### src/rtl/vga_pkg.sv
// rtl/vga_pkg.sv - shared frame-buffer sizes and arbiter state encoding
package vga_pkg;

  localparam int VGA_ADDR_W = 16;
  localparam int VGA_DATA_W = 32;
  localparam int VGA_WORDS  = 48000;

  typedef enum logic [1:0] {
    ST_IDLE   = 2'd0,
    ST_ISSUE  = 2'd1,
    ST_RDWAIT = 2'd2,
    ST_CLEAR  = 2'd3
  } arb_state_e;

endpackage

### src/rtl/vram_clear_seq.sv
// rtl/vram_clear_seq.sv - frame-clear request latch, word counter and busy flag
module vram_clear_seq
  import vga_pkg::*;
#(
  parameter int ADDR_W = VGA_ADDR_W,
  parameter int WORDS  = VGA_WORDS
) (
  input  logic              clock,
  input  logic              reset,
  input  logic              clear_start,
  input  logic [15:0]       clear_color,
  input  logic              step_i,
  output logic              pending_o,
  output logic              busy_o,
  output logic              last_o,
  output logic [ADDR_W-1:0] cnt_o,
  output logic [15:0]       color_o
);

  localparam logic [ADDR_W-1:0] LAST_ADDR = ADDR_W'(WORDS - 1);

  logic              pending_q;
  logic              busy_q;
  logic              done_q;
  logic [ADDR_W-1:0] cnt_q;
  logic [15:0]       color_q;

  assign pending_o = pending_q;
  assign busy_o    = busy_q;
  assign cnt_o     = cnt_q;
  assign color_o   = color_q;
  assign last_o    = (cnt_q == LAST_ADDR);

  // busy outlives pending by one cycle so it covers the final write on the bus
  always_ff @(posedge clock or negedge reset) begin
    if (!reset) begin
      pending_q <= 1'b0;
      busy_q    <= 1'b0;
      done_q    <= 1'b0;
      cnt_q     <= '0;
      color_q   <= '0;
    end else begin
      done_q <= step_i && last_o;
      if (clear_start && !busy_q) begin
        pending_q <= 1'b1;
        busy_q    <= 1'b1;
        color_q   <= clear_color;
        cnt_q     <= '0;
      end
      if (step_i) begin
        if (last_o) begin
          cnt_q     <= '0;
          pending_q <= 1'b0;
        end else begin
          cnt_q <= cnt_q + 1'b1;
        end
      end
      if (done_q) begin
        busy_q <= 1'b0;
      end
    end
  end

endmodule

### src/rtl/vram_arbiter.sv
// rtl/vram_arbiter.sv - two-requester round-robin VRAM arbiter with frame clear
module vram_arbiter
  import vga_pkg::*;
#(
  parameter int ADDR_W = VGA_ADDR_W,
  parameter int DATA_W = VGA_DATA_W,
  parameter int WORDS  = VGA_WORDS
) (
  input  logic              clock,
  input  logic              reset,
  input  logic              valid_0,
  input  logic [ADDR_W-1:0] addr_0,
  input  logic [DATA_W-1:0] wdata_0,
  input  logic              we_0,
  output logic              ack_0,
  output logic [DATA_W-1:0] rdata_0,
  output logic              rvalid_0,
  input  logic              valid_1,
  input  logic [ADDR_W-1:0] addr_1,
  input  logic [DATA_W-1:0] wdata_1,
  input  logic              we_1,
  output logic              ack_1,
  output logic [DATA_W-1:0] rdata_1,
  output logic              rvalid_1,
  input  logic              clear_start,
  input  logic [15:0]       clear_color,
  output logic              clear_busy,
  output logic [ADDR_W-1:0] vram_addr,
  output logic [DATA_W-1:0] vram_data,
  output logic              vram_wren,
  output logic              vram_rden,
  input  logic [DATA_W-1:0] vram_q
);

  arb_state_e        state_q, state_d;
  logic              last_q, last_d;
  logic              cur_q, cur_d;
  logic              we_q, we_d;
  logic [1:0]        ack_q, ack_d;
  logic [1:0]        rvalid_q, rvalid_d;
  logic [DATA_W-1:0] rdata0_q, rdata0_d, rdata1_q, rdata1_d;
  logic [ADDR_W-1:0] addr_q, addr_d;
  logic [DATA_W-1:0] data_q, data_d;
  logic              wren_q, wren_d, rden_q, rden_d;
  logic              pick, clr_step;

  logic              clr_pending, clr_last;
  logic [ADDR_W-1:0] clr_cnt;
  logic [15:0]       clr_color;

  vram_clear_seq #(.ADDR_W(ADDR_W), .WORDS(WORDS)) u_clear (
    .clock       (clock),
    .reset       (reset),
    .clear_start (clear_start),
    .clear_color (clear_color),
    .step_i      (clr_step),
    .pending_o   (clr_pending),
    .busy_o      (clear_busy),
    .last_o      (clr_last),
    .cnt_o       (clr_cnt),
    .color_o     (clr_color)
  );

  always_comb begin
    state_d  = state_q;
    last_d   = last_q;
    cur_d    = cur_q;
    we_d     = we_q;
    ack_d    = 2'b00;
    rvalid_d = 2'b00;
    rdata0_d = rdata0_q;
    rdata1_d = rdata1_q;
    addr_d   = addr_q;
    data_d   = data_q;
    wren_d   = 1'b0;
    rden_d   = 1'b0;
    clr_step = 1'b0;
    // on a tie the requester not served last wins
    pick     = (valid_0 && valid_1) ? ~last_q : valid_1;
    unique case (state_q)
      ST_IDLE: begin
        if (clr_pending) begin
          state_d = ST_CLEAR;
        end else if (valid_0 || valid_1) begin
          cur_d       = pick;
          last_d      = pick;
          we_d        = pick ? we_1 : we_0;
          addr_d      = pick ? addr_1 : addr_0;
          data_d      = pick ? wdata_1 : wdata_0;
          wren_d      = we_d;
          rden_d      = !we_d;
          ack_d[pick] = 1'b1;
          state_d     = ST_ISSUE;
        end
      end
      ST_ISSUE: begin
        state_d = we_q ? ST_IDLE : ST_RDWAIT;
      end
      ST_RDWAIT: begin
        if (cur_q) rdata1_d = vram_q;
        else       rdata0_d = vram_q;
        rvalid_d[cur_q] = 1'b1;
        state_d         = ST_IDLE;
      end
      ST_CLEAR: begin
        clr_step = 1'b1;
        wren_d   = 1'b1;
        addr_d   = clr_cnt;
        data_d   = DATA_W'({clr_color, clr_color});
        if (clr_last) state_d = ST_IDLE;
      end
      default: state_d = ST_IDLE;
    endcase
  end

  always_ff @(posedge clock or negedge reset) begin
    if (!reset) begin
      state_q  <= ST_IDLE;
      last_q   <= 1'b1;
      cur_q    <= 1'b0;
      we_q     <= 1'b0;
      ack_q    <= 2'b00;
      rvalid_q <= 2'b00;
      rdata0_q <= '0;
      rdata1_q <= '0;
      addr_q   <= '0;
      data_q   <= '0;
      wren_q   <= 1'b0;
      rden_q   <= 1'b0;
    end else begin
      state_q  <= state_d;
      last_q   <= last_d;
      cur_q    <= cur_d;
      we_q     <= we_d;
      ack_q    <= ack_d;
      rvalid_q <= rvalid_d;
      rdata0_q <= rdata0_d;
      rdata1_q <= rdata1_d;
      addr_q   <= addr_d;
      data_q   <= data_d;
      wren_q   <= wren_d;
      rden_q   <= rden_d;
    end
  end

  assign ack_0     = ack_q[0];
  assign ack_1     = ack_q[1];
  assign rvalid_0  = rvalid_q[0];
  assign rvalid_1  = rvalid_q[1];
  assign rdata_0   = rdata0_q;
  assign rdata_1   = rdata1_q;
  assign vram_addr = addr_q;
  assign vram_data = data_q;
  assign vram_wren = wren_q;
  assign vram_rden = rden_q;

endmodule

### config.mk
export PLATFORM = ihp-sg13g2
export DESIGN_NAME = vram_arbiter
export DESIGN_NICKNAME = d
export VERILOG_FILES = /design/src/rtl/vga_pkg.sv /design/src/rtl/vram_clear_seq.sv /design/src/rtl/vram_arbiter.sv
export SDC_FILE = /design/constraint.sdc
export NUM_CORES = 1
export LEC_CHECK = 0
export ABC_AREA = 1
export BUFFER_PORTS_ARGS = -buffer_cell sg13g2_buf_1
export CAP_MARGIN = 10
export CORE_MARGIN = 20
export CORE_UTILIZATION = 35
export CTS_CLUSTER_SIZE = 8
export DETAILED_ROUTE_END_ITERATION = 7
export GPL_TIMING_DRIVEN = 0
export MAX_ROUTING_LAYER = Metal4
export PLACE_DENSITY = 0.63
export SYNTH_ARGS = -nofsm -noshare
export SYNTH_HDL_FRONTEND = slang
export SYNTH_SLANG_ARGS = --single-unit
### constraint.sdc
create_clock -name clock -period 3.72 [get_ports clock]
set_input_delay 0.186 -clock clock [delete_from_list [all_inputs] [get_ports clock]]
set_output_delay 0.186 -clock clock [all_outputs]
set_load 0.02 [all_outputs]
After elaboration in Yosys (flattened, before gate mapping)
Cells that the tools add are included.
Word-level totals
  flip-flop bits (word level): 158
  input port bits: 151
  output and inout port bits: 119
Cells by class
  add/sub/neg operators: 1
  magnitude comparators: 4
  equal/unequal tests: 8
  mux-type cells: 38
  bitwise logic cells: 3
  reduce and logical (&&, ||, !) cells: 17
Operators with widths (count)
  16-bit 2-to-1 mux: 6
  32-bit 2-to-1 mux: 3
  32-bit case mux with 2 select lines: 1
  16-bit case mux with 2 select lines: 1
  16-bit by 1-bit adder with 16-bit output, second input constant: 1
  16-bit == test, second input constant: 1
  2-bit 2-to-1 mux: 8
  1-bit 2-to-1 mux: 15
  2-bit case mux with 4 select lines: 1
  2-bit AND reduction: 3
  3-bit AND reduction: 2
  2-bit nonzero test: 3
  1-bit logical AND: 5
  2-bit == test, second input constant: 2
  1-bit by 2-bit < comparator with 1-bit output, second input constant: 2
  2-bit inequality test, second input constant: 2
  3-bit by 2-bit inequality test with 1-bit output, second input constant: 1
  1-bit inverter: 3
  1-bit demux with 1-bit select: 2
  2-bit by 1-bit == test with 1-bit output, second input constant: 1
  1-bit >= comparator, second input constant: 2
  1-bit logical NOT: 2
  2-bit logical NOT: 1
  2-bit by 1-bit inequality test with 1-bit output, second input constant: 1
  2 further kinds: 2

Longest topological paths before layout
Gate-level depths: netlist (run 1).
  word-level depth: 9
  depth in mapped cells: 11

Modules after synthesis
Synthesis (run 1) repeated with hierarchy kept, for this count alone.
Unflattened totals
  cell total of the unflattened synthesis: 906
  area total of the unflattened synthesis: 13858.3 um^2
By module, submodules not included
  vram_arbiter: times used 1, cells each 757, area each 11049.7 um^2, sequential area each 6025.6 um^2
  vram_clear_seq: times used 1, cells each 149, area each 2808.6 um^2, sequential area each 1714.6 um^2

Worst setup path before layout (run 1)
No wires, ideal clock.
  path type: reg-to-reg
  from: reg u_clear.cnt_q[0], in the netlist u_clear.cnt_o[0]
  to: reg u_clear.cnt_q[14], in the netlist u_clear.cnt_o[14]
  setup time: 0.130 ns
  arrival time: 1.163 ns
  required time: 3.590 ns
  setup slack: 2.427 ns
  stages on the path, launching flop included: 11
  buffers on the path: 0
  cells stage by stage: dfrbpq_1 -> nand2_2 -> nor3_2 -> nand3_1 -> nor3_2 -> nand3_1 -> nor3_2 -> inv_1 -> nand2_1 -> nand3_1 -> o21ai_1
Between the ends
  longest elaborated chain between the ends: 3
  elaborated cells on any way between the ends: 4
  those cells by class: 1 x add/sub; 1 x eq/ne; 2 x mux
RTL lines
  from (decl): line vram_clear_seq.sv:25  | logic [ADDR_W-1:0] cnt_q;
  from (signal assigned): line vram_clear_seq.sv:55  | cnt_q <= cnt_q + 1'b1;
  16-bit by 1-bit adder with 16-bit output / 16-bit == test (equally long branches): line vram_clear_seq.sv:55, vram_clear_seq.sv:32
  16-bit 2-to-1 mux *: line vram_clear_seq.sv:51  | if (last_o) begin
  16-bit 2-to-1 mux *: line vram_clear_seq.sv:50  | if (step_i) begin
Every way passes the cells marked *; elsewhere a longest branch is shown, timed or not.
A chain may end at the register's enable or synchronous reset.

Worst setup path after layout (run 1)
  from: reg state_q[0]
  to: reg data_q[21], in the netlist vram_data[21]
Between the ends
  longest elaborated chain between the ends: 3
  elaborated cells on any way between the ends: 7
  those cells by class: 3 x eq/ne; 1 x mux; 3 x reduce/logical
RTL lines
  from (decl): line vram_arbiter.sv:35  | arb_state_e state_q, state_d;
  from (signal assigned): line vram_arbiter.sv:131  | state_q <= state_d;
  2-bit logical NOT / 2-bit == test (equally long branches): line vram_arbiter.sv:80  | unique case (state_q)
  2-bit inequality test (no line) / 2-bit nonzero test (equally long branches)
  3-bit AND reduction (no line)
  to (signal assigned): line vram_arbiter.sv:140  | data_q <= data_d;
  to (decl): line vram_arbiter.sv:43  | logic [DATA_W-1:0] data_q, data_d;
Several ways; a longest one is shown, not always the timed one.

==> results of run 1 <==
-- logic make-up after synthesis --
kind of cell    count (synthesis)
compound gates                112
simple gates                  377
xor+xnor                        1
buf+inv                       112
flops                         158
mux                            17
-- where the power goes --
group	internal (mW)	total (mW)	switching (mW)
combinational	0.595	1.83	1.24
clock	1.28	1.86	0.579
sequential	3.24	3.46	0.216
total	5.11	7.15	2.03
-- routing by layer --
layer	part of all wire, %	vias up	track usage [%]
Metal1	-	3516	-
Metal2	52	3072	21.96
Metal3	46	122	14.78
Metal4	2.7	0	0.3791
Metal5	0	-	-
-- cell usage after synthesis (all sizes together) --
library cell / count
buf: 42
a221oi: 1
o21ai: 98
nor3: 7
nand3: 94
inv: 70
nor2b: 24
nor2: 16
nand2: 171
xnor2: 1
a21o: 3
a21oi: 9
dfrbpq: 158
mux2: 17
a22oi: 1
nand2b: 65
-- worst paths after layout --
path,start,cells past startpoint,slack [ns],endpoint
setup / recovery,state_q[0],13,1.69,vram_data[21]
hold / removal,addr_0[4],3,0.03,vram_addr[4]
setup reg to reg,state_q[0],13,1.69,vram_data[21]
hold reg to reg,u_clear.done_q,1,0.26,u_clear.busy_o
max in group asynchronous,reset,5,2.70,vram_data[16]
min in group asynchronous,reset,3,0.37,rdata_1[19]
-- area by class of cell --
class	instances	area, µm²	area share [%]
clock inverters	2	10.89	0.06172
clock buffers	49	1504	8.527
repair buffers	385	3221	18.26
multi-input cells	507	4467	25.32
inverters	70	384.7	2.181
flip-flops and latches	158	7740	43.88
plain buffers	42	312.1	1.769
-- flip-flops by register name, summed over array words and instances, names as in the netlist --
name / count
u_clear.cnt_o: 16
state_q: 2
u_clear.color_o: 16
vram_wren: 1
vram_addr: 16
u_clear.pending_o: 1
cur_q: 1
vram_data: 32
rdata_1: 32
last_q: 1
ack_q: 2
u_clear.done_q: 1
rvalid_q: 2
we_q: 1
vram_rden: 1
rdata_0: 32
u_clear.busy_o: 1
-- repair_timing --
item,4_1_cts,5_1_grt
hold buffers,46,1
endpoints found under the setup margin,0,0
setup buffers,0,0
hold endpoints to repair,64,1
-- worst max-delay path: stages, from the launching register on --
cell and delay, ns:
dfrbpq_1 0.21, nand2b_1 0.10, nor2_1 0.05, o21ai_1 0.04, buf_1 0.09, buf_1 0.21
inv_1 0.09, nor2_1 0.12, buf_1 0.15, buf_1 0.24, buf_1 0.19, buf_1 0.25
nand2_1 0.10, nand3_1 0.05
-- stage by stage --
| stage | instances | instance area [µm²] | worst slack, ns |
|---|---|---|---|
| 2_1_floorplan | 777 | 12900 | 2.427 |
| 5_1_grt | 1213 | 17640 | 1.459 |
| 3_5_place_dp | 1115 | 15360 | 1.667 |
| 6_report | 1213 | 17640 | 1.693 |
| 4_1_cts | 1212 | 17620 | 1.648 |
| 3_3_place_gp | 1046 | 14860 | -0.6069 |
==> impl_metrics.py, run 1 <==
metrics = {
    "sta": {
        "tightest_slew_ns": 0.3034,
        "setup_viol": 0,
        "post-route-period-util_pct": 54.48,
        "fin_crit_ns": 2.027,
        "slew_viol_final": 0,
        "max_freq_ghz": 0.4934,
        "hold_viol_final": 0,
        "slew_headroom_pct": 87.90,
        "fin_tns_setup_ns": 0,
        "rsz0062_at_grt": "no",
        "whs_ns": 0.03454,
        "finalClockSkew_ns": 0.005485,
        "drv_fanout": 1,
    },
    "pwr": {
        "p_total_mw": 7.146,
        "vdd_drop_max_mv": 5.404,
        "power_leakage_nw": 1276,
        "powerDensity_nw_per_um2": 405.1,
    },
    "flow_run": {
        "drv_cap": 0,
    },
    "cts": {
        "insertion_delay_ns": 0.37,
        "cts_buffers": 49,
        "clk_pin_slew_ns": 0.03,
        "clk_path_buf_depth": 3,
        "tritoncts": "built",
        "post_cts_resized": 0,
        "clock-root-buffer": "buf_8",
        "cts.sinks": 158,
        "h-tree-depth": 5,
    },
    "floorplanning": {
        "die_h_um": 232.0,
        "core-area_um2": 36200,
        "die_area_um2": 53830,
        "initial_core_util_pct": 35.65,
        "std_cell_rows": 50,
        "die_x_um": 232.0,
        "pin_count": 270,
        "taps": 0,
    },
    "logic_synthesis": {
        "yosys.area_share.simple_pct": 24.10,
        "synth_warnings": 1,
        "synthesis.nets": 928,
        "syn-instance-count": 777,
        "ys_ff_latch": 158,
        "synth_area_leaders": "dfrbpq_1 (60%), nand2_1 (9.5%), o21ai_1 (6.9%)",
        "synth_cell_types": 20,
        "synth_xor_area_share_pct": 0.1125,
        "synthMuxAreaShare_pct": 2.390,
        "synth_comb_area_leader": "simple AND/OR/NAND/NOR gates",
        "yosysTopAreaCellShare_pct": 59.98,
        "syn-cell-area_um2": 12900,
        "ys_seq_area_share_pct": 59.98,
        "yosys.area.top_type": "dfrbpq_1",
        "synth-compound-area-share_pct": 8.014,
        "synth.avg_cell_area_um2": 16.61,
    },
    "route": {
        "wl_metal4_um": 992,
        "route.metal3.wl_mm": 16.83,
        "viasPerCell": 5.532,
        "drt-pass1-iter-count": 4,
        "wl_metal2_mm": 19.16,
        "drc_errors": 0,
        "drtAntennaViolNets": 0,
        "finalWirelength_mm": 36.99,
        "drtIter0Drc": 309,
        "wl_per_cell_um": 30.49,
        "via_count": 6710,
    },
    "setup_path": {
        "worstPathRequired_ns": 3.97,
        "crit_arrival_ns": 2.27,
        "crit_path_end_kind": "flip-flop",
        "cp-start-kind": "flip-flop",
        "cp_max_fo": 8,
        "criticalPathCategory": "reg2reg",
    },
    "layout": {
        "final_util_pct": 48.73,
        "fillers": 2127,
        "final_common_cell": "buf_1",
        "diodes": 0,
        "syn2layout_area_growth_pct": 36.70,
        "final_cell_mix": "buf_1 (379), nand2_1 (169), dfrbpq_1 (158)",
        "drive_gt1_share_pct": 4.699,
        "nets": 1364,
    },
    "global_route": {
        "grt_first_pass_wirelength_mm": 54.54,
        "antenna_found_initial": 0,
        "overflow": 0,
        "track_usage_pct": 12.58,
        "grt_max_degree": 17,
        "grt_pass1_vias": 7159,
    },
    "outcome": {
        "violations": "max-fanout violations",
        "outcome": "complete, but fails checks",
    },
    "place": {
        "hpwl_mm": 29.93,
        "place_congestion": 0.7486,
        "port_buffers": 269,
    },
    "worst_hold_path": {
        "hp-class": "in2reg",
    },
}
Power figures use the tool's default switching activity.
==> run 2: changes to the inputs <==
--- a/config.mk
+++ b/config.mk
@@ -14,7 +14,7 @@
 export DETAILED_ROUTE_END_ITERATION = 7
 export GPL_TIMING_DRIVEN = 0
 export MAX_ROUTING_LAYER = Metal4
-export PLACE_DENSITY = 0.63
+export PLACE_DENSITY = 0.66
 export SYNTH_ARGS = -nofsm -noshare
 export SYNTH_HDL_FRONTEND = slang
 export SYNTH_SLANG_ARGS = --single-unit
==> constraint.sdc (replaced) <==
create_clock -name clock -period 1.8 [get_ports clock]
set_input_delay 0.09 -clock clock [delete_from_list [all_inputs] [get_ports clock]]
set_output_delay 0.09 -clock clock [all_outputs]
set_load 0.02 [all_outputs]
==> impl_metrics.py, run 2 (synthesis gave the netlist of run 1 again) <==
metrics = {
    "setup_path": {
        "cp_cell_sequence": "nand2b_1 -> nor2_1 -> o21ai_1 -> buf_1 -> buf_4 -> inv_1 -> nor2_1 -> buf_2 -> buf_4 -> buf_1 -> buf_4 -> nand2_1 -> nand3_1",
        "crit_top_cell": "buf_4",
        "criticalPathCategory": "reg2reg",
        "cp_slowest_stage_delay_ns": 0.21,
        "crit_arrival_ns": 1.87,
        "cp_max_fo": 8,
        "worstReg2RegEnd": "vram_data[20]",
        "crit_cells": 13,
        "slowest_stage": "dfrbpq_1",
        "crit_path_end_kind": "flip-flop",
        "worstPathRequired_ns": 2.04,
        "r2r_cells": 13,
        "crit_buf_inv": 7,
        "critPathTopFamily": "buffers and inverters",
        "reg2reg_slack_ns": 0.16,
        "cp-start-kind": "flip-flop",
        "r2r_start": "state_q[0]",
    },
    "worst_hold_path": {
        "hold_depth": 3,
        "worst_hold_startpoint": "we_0",
        "hp-class": "in2reg",
        "min_to": "vram_rden",
    },
    "pwr": {
        "power_leakage_nw": 1241,
        "swShare_pct": 28.45,
        "power_switching_mw": 4.240,
        "intPower_mw": 10.66,
        "vdd_drop_max_mv": 10.76,
        "seq_power_share_pct": 48.0,
        "clkPwrFrac_pct": 25.8,
        "powerDensity_nw_per_um2": 805.3,
        "p_comb_share_pct": 26.3,
    },
    "cts": {
        "cts.sinks": 158,
        "h-tree-depth": 5,
        "clock-root-buffer": "buf_8",
        "cts_setup_buffers": 0,
        "tritoncts": "built",
        "insertion_delay_ns": 0.36,
        "clk_path_buf_depth": 3,
        "cts_buffers": 49,
        "clk_pin_slew_ns": 0.03,
    },
    "sta": {
        "drv_fanout": 1,
        "hold_viol_final": 0,
        "slew_viol_final": 0,
        "setup_viol": 0,
        "tightest_slew_ns": 0.3600,
        "rsz0062_at_grt": "no",
        "whs_ns": 0.01936,
        "slew_headroom_pct": 85.64,
        "post-route-period-util_pct": 90.88,
        "finalClockSkew_ns": 0.004626,
        "fin_crit_ns": 1.636,
        "max_freq_ghz": 0.6113,
    },
    "floorplanning": {
        "die_h_um": 232.0,
        "core-area_um2": 36200,
        "pin_count": 270,
        "std_cell_rows": 50,
        "taps": 0,
        "initial_core_util_pct": 35.65,
        "die_area_um2": 53830,
        "die_x_um": 232.0,
    },
    "route": {
        "drc_errors": 0,
        "drtAntennaViolNets": 0,
        "wl_per_cell_um": 30.35,
        "drt-pass1-iter-count": 4,
        "via_count": 7124,
        "finalWirelength_mm": 38.39,
        "drtIter0Drc": 374,
        "viasPerCell": 5.632,
    },
    "global_route": {
        "track_usage_pct": 12.94,
        "grt_max_degree": 17,
        "antenna_found_initial": 0,
        "overflow": 0,
        "grt_pass1_vias": 7494,
        "grt_first_pass_wirelength_mm": 56.84,
    },
    "place": {
        "hpwl_mm": 29.88,
        "port_buffers": 269,
        "dp.cells": 1118,
        "place_congestion": 0.7327,
    },
    "layout": {
        "diodes": 0,
        "fillers": 2043,
        "final_util_pct": 51.13,
        "final_cell_mix": "buf_1 (369), nand2_1 (169), dfrbpq_1 (158)",
        "syn2layout_area_growth_pct": 43.42,
        "nets": 1416,
        "final_common_cell": "buf_1",
        "drive_gt1_share_pct": 5.534,
        "final_cells": 1265,
    },
    "outcome": {
        "violations": "max-fanout violations",
        "outcome": "complete, but fails checks",
    },
    "flow_run": {
        "drv_cap": 0,
    },
}
## run 2: cell count changes in the layout (fill, tap and decap cells not counted), sizes merged
cell	change
dlygate4sd3	+49
buf	+3
## run 2: final cells by class
class,instances,area [µm²],share of cell area [%]
multi-input cells,507,4467,24.14
flip-flops and latches,158,7740,41.82
inverters,70,384.7,2.078
repair buffers,437,4086,22.08
clock inverters,2,10.89,0.05882
plain buffers,42,313.9,1.696
clock buffers,49,1504,8.127
## run 2: stage by stage
stage	power, mW	setup WS (ns)	instance area (µm²)	setup TNS, ns
global route	15.60	0.007157	18510	0
detailed placement	10.93	-0.2524	15380	-4.972
CTS	14.92	0.005575	18460	0
finish	14.90	0.1641	18510	0
floorplan	9.208	0.5073	12900	0
global placement	10.71	-2.338	14860	-363.70
## run 2: worst max-delay path by stage
| stage | to | start | slack (ns) |
|---|---|---|---|
| after detailed placement | vram_data[22] | state_q[0] | -0.25 |
| final | vram_data[20] | state_q[0] | 0.16 |
| after floorplan | u_clear.cnt_o[14] | u_clear.cnt_o[0] | 0.51 |
| after CTS | vram_addr[12] | state_q[0] | 0.006 |
| after global placement | rdata_0[7] | reset | -2.34 |
| after global routing | u_clear.cnt_o[13] | u_clear.cnt_o[1] | 0.007 |
## run 2: routing by layer
layer | global-route usage, % | vias to the layer above | wire (µm)
Metal5 | - | - | 0
Metal4 | 0.5485 | 0 | 1460
Metal3 | 14.81 | 197 | 17130
Metal2 | 22.93 | 3309 | 19800
Metal1 | - | 3618 | -
## run 2: repair_timing
| action | 4_1_cts | 5_1_grt |
|---|---|---|
| hold buffers | 95 | 1 |
| resized for setup | 6 | 11 |
| endpoints found under the hold margin | 107 | 1 |
| setup endpoints to repair | 40 | 46 |
## run 2: worst reg2reg max path: cells and delay by family (launching register included)
family,cells,stage delay (ns)
buf+inv,7,0.89
flops,1,0.21
compound gates,1,0.04
simple gates,5,0.37
## run 2: power groups by stage
stage          combinational, mW  sequential (mW)  clock [mW]
6_report                    3.92             7.15        3.84
3_5_place_dp                3.75             7.18           0
4_1_cts                     3.90             7.14        3.87
5_1_grt                     4.33             7.24        4.02
3_3_place_gp                3.51             7.20           0
2_1_floorplan               1.43             7.78           0
==> run 3: changes to the inputs <==
--- a/config.mk
+++ b/config.mk
@@ -5,16 +5,14 @@
 export SDC_FILE = /design/constraint.sdc
 export NUM_CORES = 1
 export LEC_CHECK = 0
-export ABC_AREA = 1
 export BUFFER_PORTS_ARGS = -buffer_cell sg13g2_buf_1
-export CAP_MARGIN = 10
 export CORE_MARGIN = 20
 export CORE_UTILIZATION = 35
 export CTS_CLUSTER_SIZE = 8
 export DETAILED_ROUTE_END_ITERATION = 7
 export GPL_TIMING_DRIVEN = 0
 export MAX_ROUTING_LAYER = Metal4
-export PLACE_DENSITY = 0.66
+export PLACE_DENSITY = 0.64
 export SYNTH_ARGS = -nofsm -noshare
 export SYNTH_HDL_FRONTEND = slang
 export SYNTH_SLANG_ARGS = --single-unit
==> constraint.sdc (replaced) <==
create_clock -name clock -period 1.9 [get_ports clock]
set_input_delay 0.095 -clock clock [delete_from_list [all_inputs] [get_ports clock]]
set_output_delay 0.095 -clock clock [all_outputs]
set_load 0.02 [all_outputs]
==> impl_metrics.py, run 3 <==
metrics = {
    "outcome": {
        "outcome": "complete, but fails checks",
        "violations": "max-fanout violations",
    },
    "sta": {
        "slew_headroom_pct": 89.45,
        "hold_viol_final": 0,
        "fin_tns_setup_ns": 0,
        "rsz0062_at_grt": "no",
        "fin_crit_ns": 1.730,
        "setup_viol": 0,
        "max_freq_ghz": 0.5779,
        "drv_fanout": 1,
        "finalClockSkew_ns": 0.01590,
        "post-route-period-util_pct": 91.07,
        "whs_ns": 0.02584,
        "tightest_slew_ns": 0.2646,
        "slew_viol_final": 0,
    },
    "cts": {
        "h-tree-depth": 5,
        "tritoncts": "built",
        "clk_pin_slew_ns": 0.03,
        "clk_path_buf_depth": 3,
        "clock-root-buffer": "buf_8",
        "insertion_delay_ns": 0.38,
        "cts.sinks": 158,
        "cts_buffers": 49,
    },
    "logic_synthesis": {
        "netlist_top_cells_count": "dfrbpq_1 (158), mux2_1 (114), nand2_1 (62), a22oi_1 (49), o21ai_1 (36)",
        "synth_top_flop_cell": "dfrbpq_1",
        "synth_area_leaders": "dfrbpq_1 (61%), mux2_1 (16%), a22oi_1 (4.2%)",
        "synth.avg_cell_area_um2": 21.63,
        "yosysTopAreaCellShare_pct": 60.97,
        "ys_ff_latch": 158,
        "synth_warnings": 1,
        "ys_seq_area_share_pct": 60.97,
        "synthMostInstantiatedCell": "dfrbpq_1",
        "syn-cell-area_um2": 12700,
        "synthesis.nets": 738,
        "syn-instance-count": 587,
        "synth_cell_types": 30,
        "yosys.area.top_type": "dfrbpq_1",
    },
    "pwr": {
        "p_total_mw": 14.40,
        "power_leakage_nw": 1210,
        "vdd_drop_max_mv": 12.48,
        "powerDensity_nw_per_um2": 787.0,
    },
    "setup_path": {
        "criticalPathCategory": "reg2reg",
        "worstPathRequired_ns": 2.15,
        "crit_arrival_ns": 1.98,
        "crit_path_end_kind": "flip-flop",
        "cp_max_fo": 8,
        "cp-start-kind": "flip-flop",
    },
    "flow_run": {
        "drv_cap": 0,
    },
    "layout": {
        "nets": 1222,
        "drive_gt1_share_pct": 7.283,
        "final_common_cell": "buf_1",
        "diodes": 0,
        "ff_latch_area_um2": 7740,
        "multi_input_area_um2": 4491,
        "fillers": 1889,
        "syn2layout_area_growth_pct": 44.14,
        "final_cell_mix": "buf_1 (351), dfrbpq_1 (158), mux2_1 (114)",
    },
    "route": {
        "drtAntennaViolNets": 0,
        "wl_metal4_um": 730,
        "drtIter0Drc": 316,
        "drc_errors": 0,
        "finalWirelength_mm": 35.22,
        "viasPerCell": 5.861,
        "via_count": 6277,
        "wl_metal2_mm": 18.98,
        "wl_per_cell_um": 32.88,
        "route.metal3.wl_mm": 15.51,
        "drt-pass1-iter-count": 4,
    },
    "place": {
        "hpwl_mm": 26.43,
        "place_congestion": 0.7642,
        "port_buffers": 269,
    },
    "floorplanning": {
        "die_x_um": 230.5,
        "core-area_um2": 35210,
        "initial_core_util_pct": 36.06,
        "die_area_um2": 53110,
        "taps": 0,
        "die_h_um": 230.5,
        "std_cell_rows": 49,
        "pin_count": 270,
    },
    "global_route": {
        "overflow": 0,
        "grt_first_pass_wirelength_mm": 52.57,
        "grt_pass1_vias": 6608,
        "antenna_found_initial": 0,
        "track_usage_pct": 12.14,
        "grt_max_degree": 17,
    },
    "worst_hold_path": {
        "hp-class": "in2reg",
    },
}
## run 3: kinds of logic after synthesis
kind of cell / after synthesis / share of synthesized area, %
DFF: 158 / 60.97
AOI/OAI and AO/OA: 118 / 9.361
buffers and inverters: 52 / 3.673
and+or+nand+nor: 145 / 9.704
muxes: 114 / 16.29
## run 3: final timing paths
check                           cells after the start                to  slack (ns)      startpoint
worst max-delay path                                9      vram_data[9]        0.17          last_q
max in group asynchronous                           6     vram_addr[13]        0.87           reset
worst min-delay path                                4     vram_data[20]        0.03     wdata_0[20]
min in group asynchronous                           3  u_clear.cnt_o[3]        0.32           reset
worst min register to register                      1    u_clear.busy_o        0.22  u_clear.done_q
worst max register to register                      9      vram_data[9]        0.17          last_q
## run 3: area by class of cell
cell class / count / area share, %
flip-flops and latches: 158 / 42.29
clock buffers: 49 / 8.218
multi-input cells: 377 / 24.54
repair buffers: 433 / 22.35
plain buffers: 43 / 2.280
inverters: 9 / 0.2677
clock inverters: 2 / 0.05948
## run 3: metrics by stage
step                instances  cell area (µm²)  util (%)  setup WS (ns)
floorplan                 587            12700         -         0.8378
CTS                      1071            18300     51.97        0.09615
global placement          856            14650     41.61         -2.270
detailed placement        916            15080     42.85         0.3203
finish                   1071            18300     51.98         0.1697
global route             1071            18300     51.98        0.05729
## run 3: repair_timing
action                                  in CTS  in global routing
setup buffers                                0                  0
resized for setup                            0                  2
endpoints found under the hold margin      109                  0
endpoints found under the setup margin       0                  2
hold buffers                               104                  0
## run 3: per-layer routing
| metal | vias to the layer above | GRT usage [%] | share of wire [%] |
|---|---|---|---|
| Metal5 | - | - | 0 |
| Metal1 | 3184 | - | - |
| Metal3 | 125 | 13.56 | 44 |
| Metal2 | 2968 | 22.47 | 54 |
| Metal4 | 0 | 0 | 2.1 |
## run 3: critical path, stage by stage, from the launching register on
cell           delay [ns]
dfrbpq_1             0.18
nand2b_1             0.08
and2_1               0.09
buf_1                0.13
buf_1                0.15
buf_1                0.24
mux2_1               0.21
dlygate4sd3_1        0.38
a22oi_1              0.09
nand2_1              0.06
## run 3: power by group
group	total [mW]	internal, mW	switching [mW]
registers	6.83	6.37	0.458
clock network	3.63	2.50	1.13
logic	3.94	1.71	2.23
total	14.4	10.6	3.82
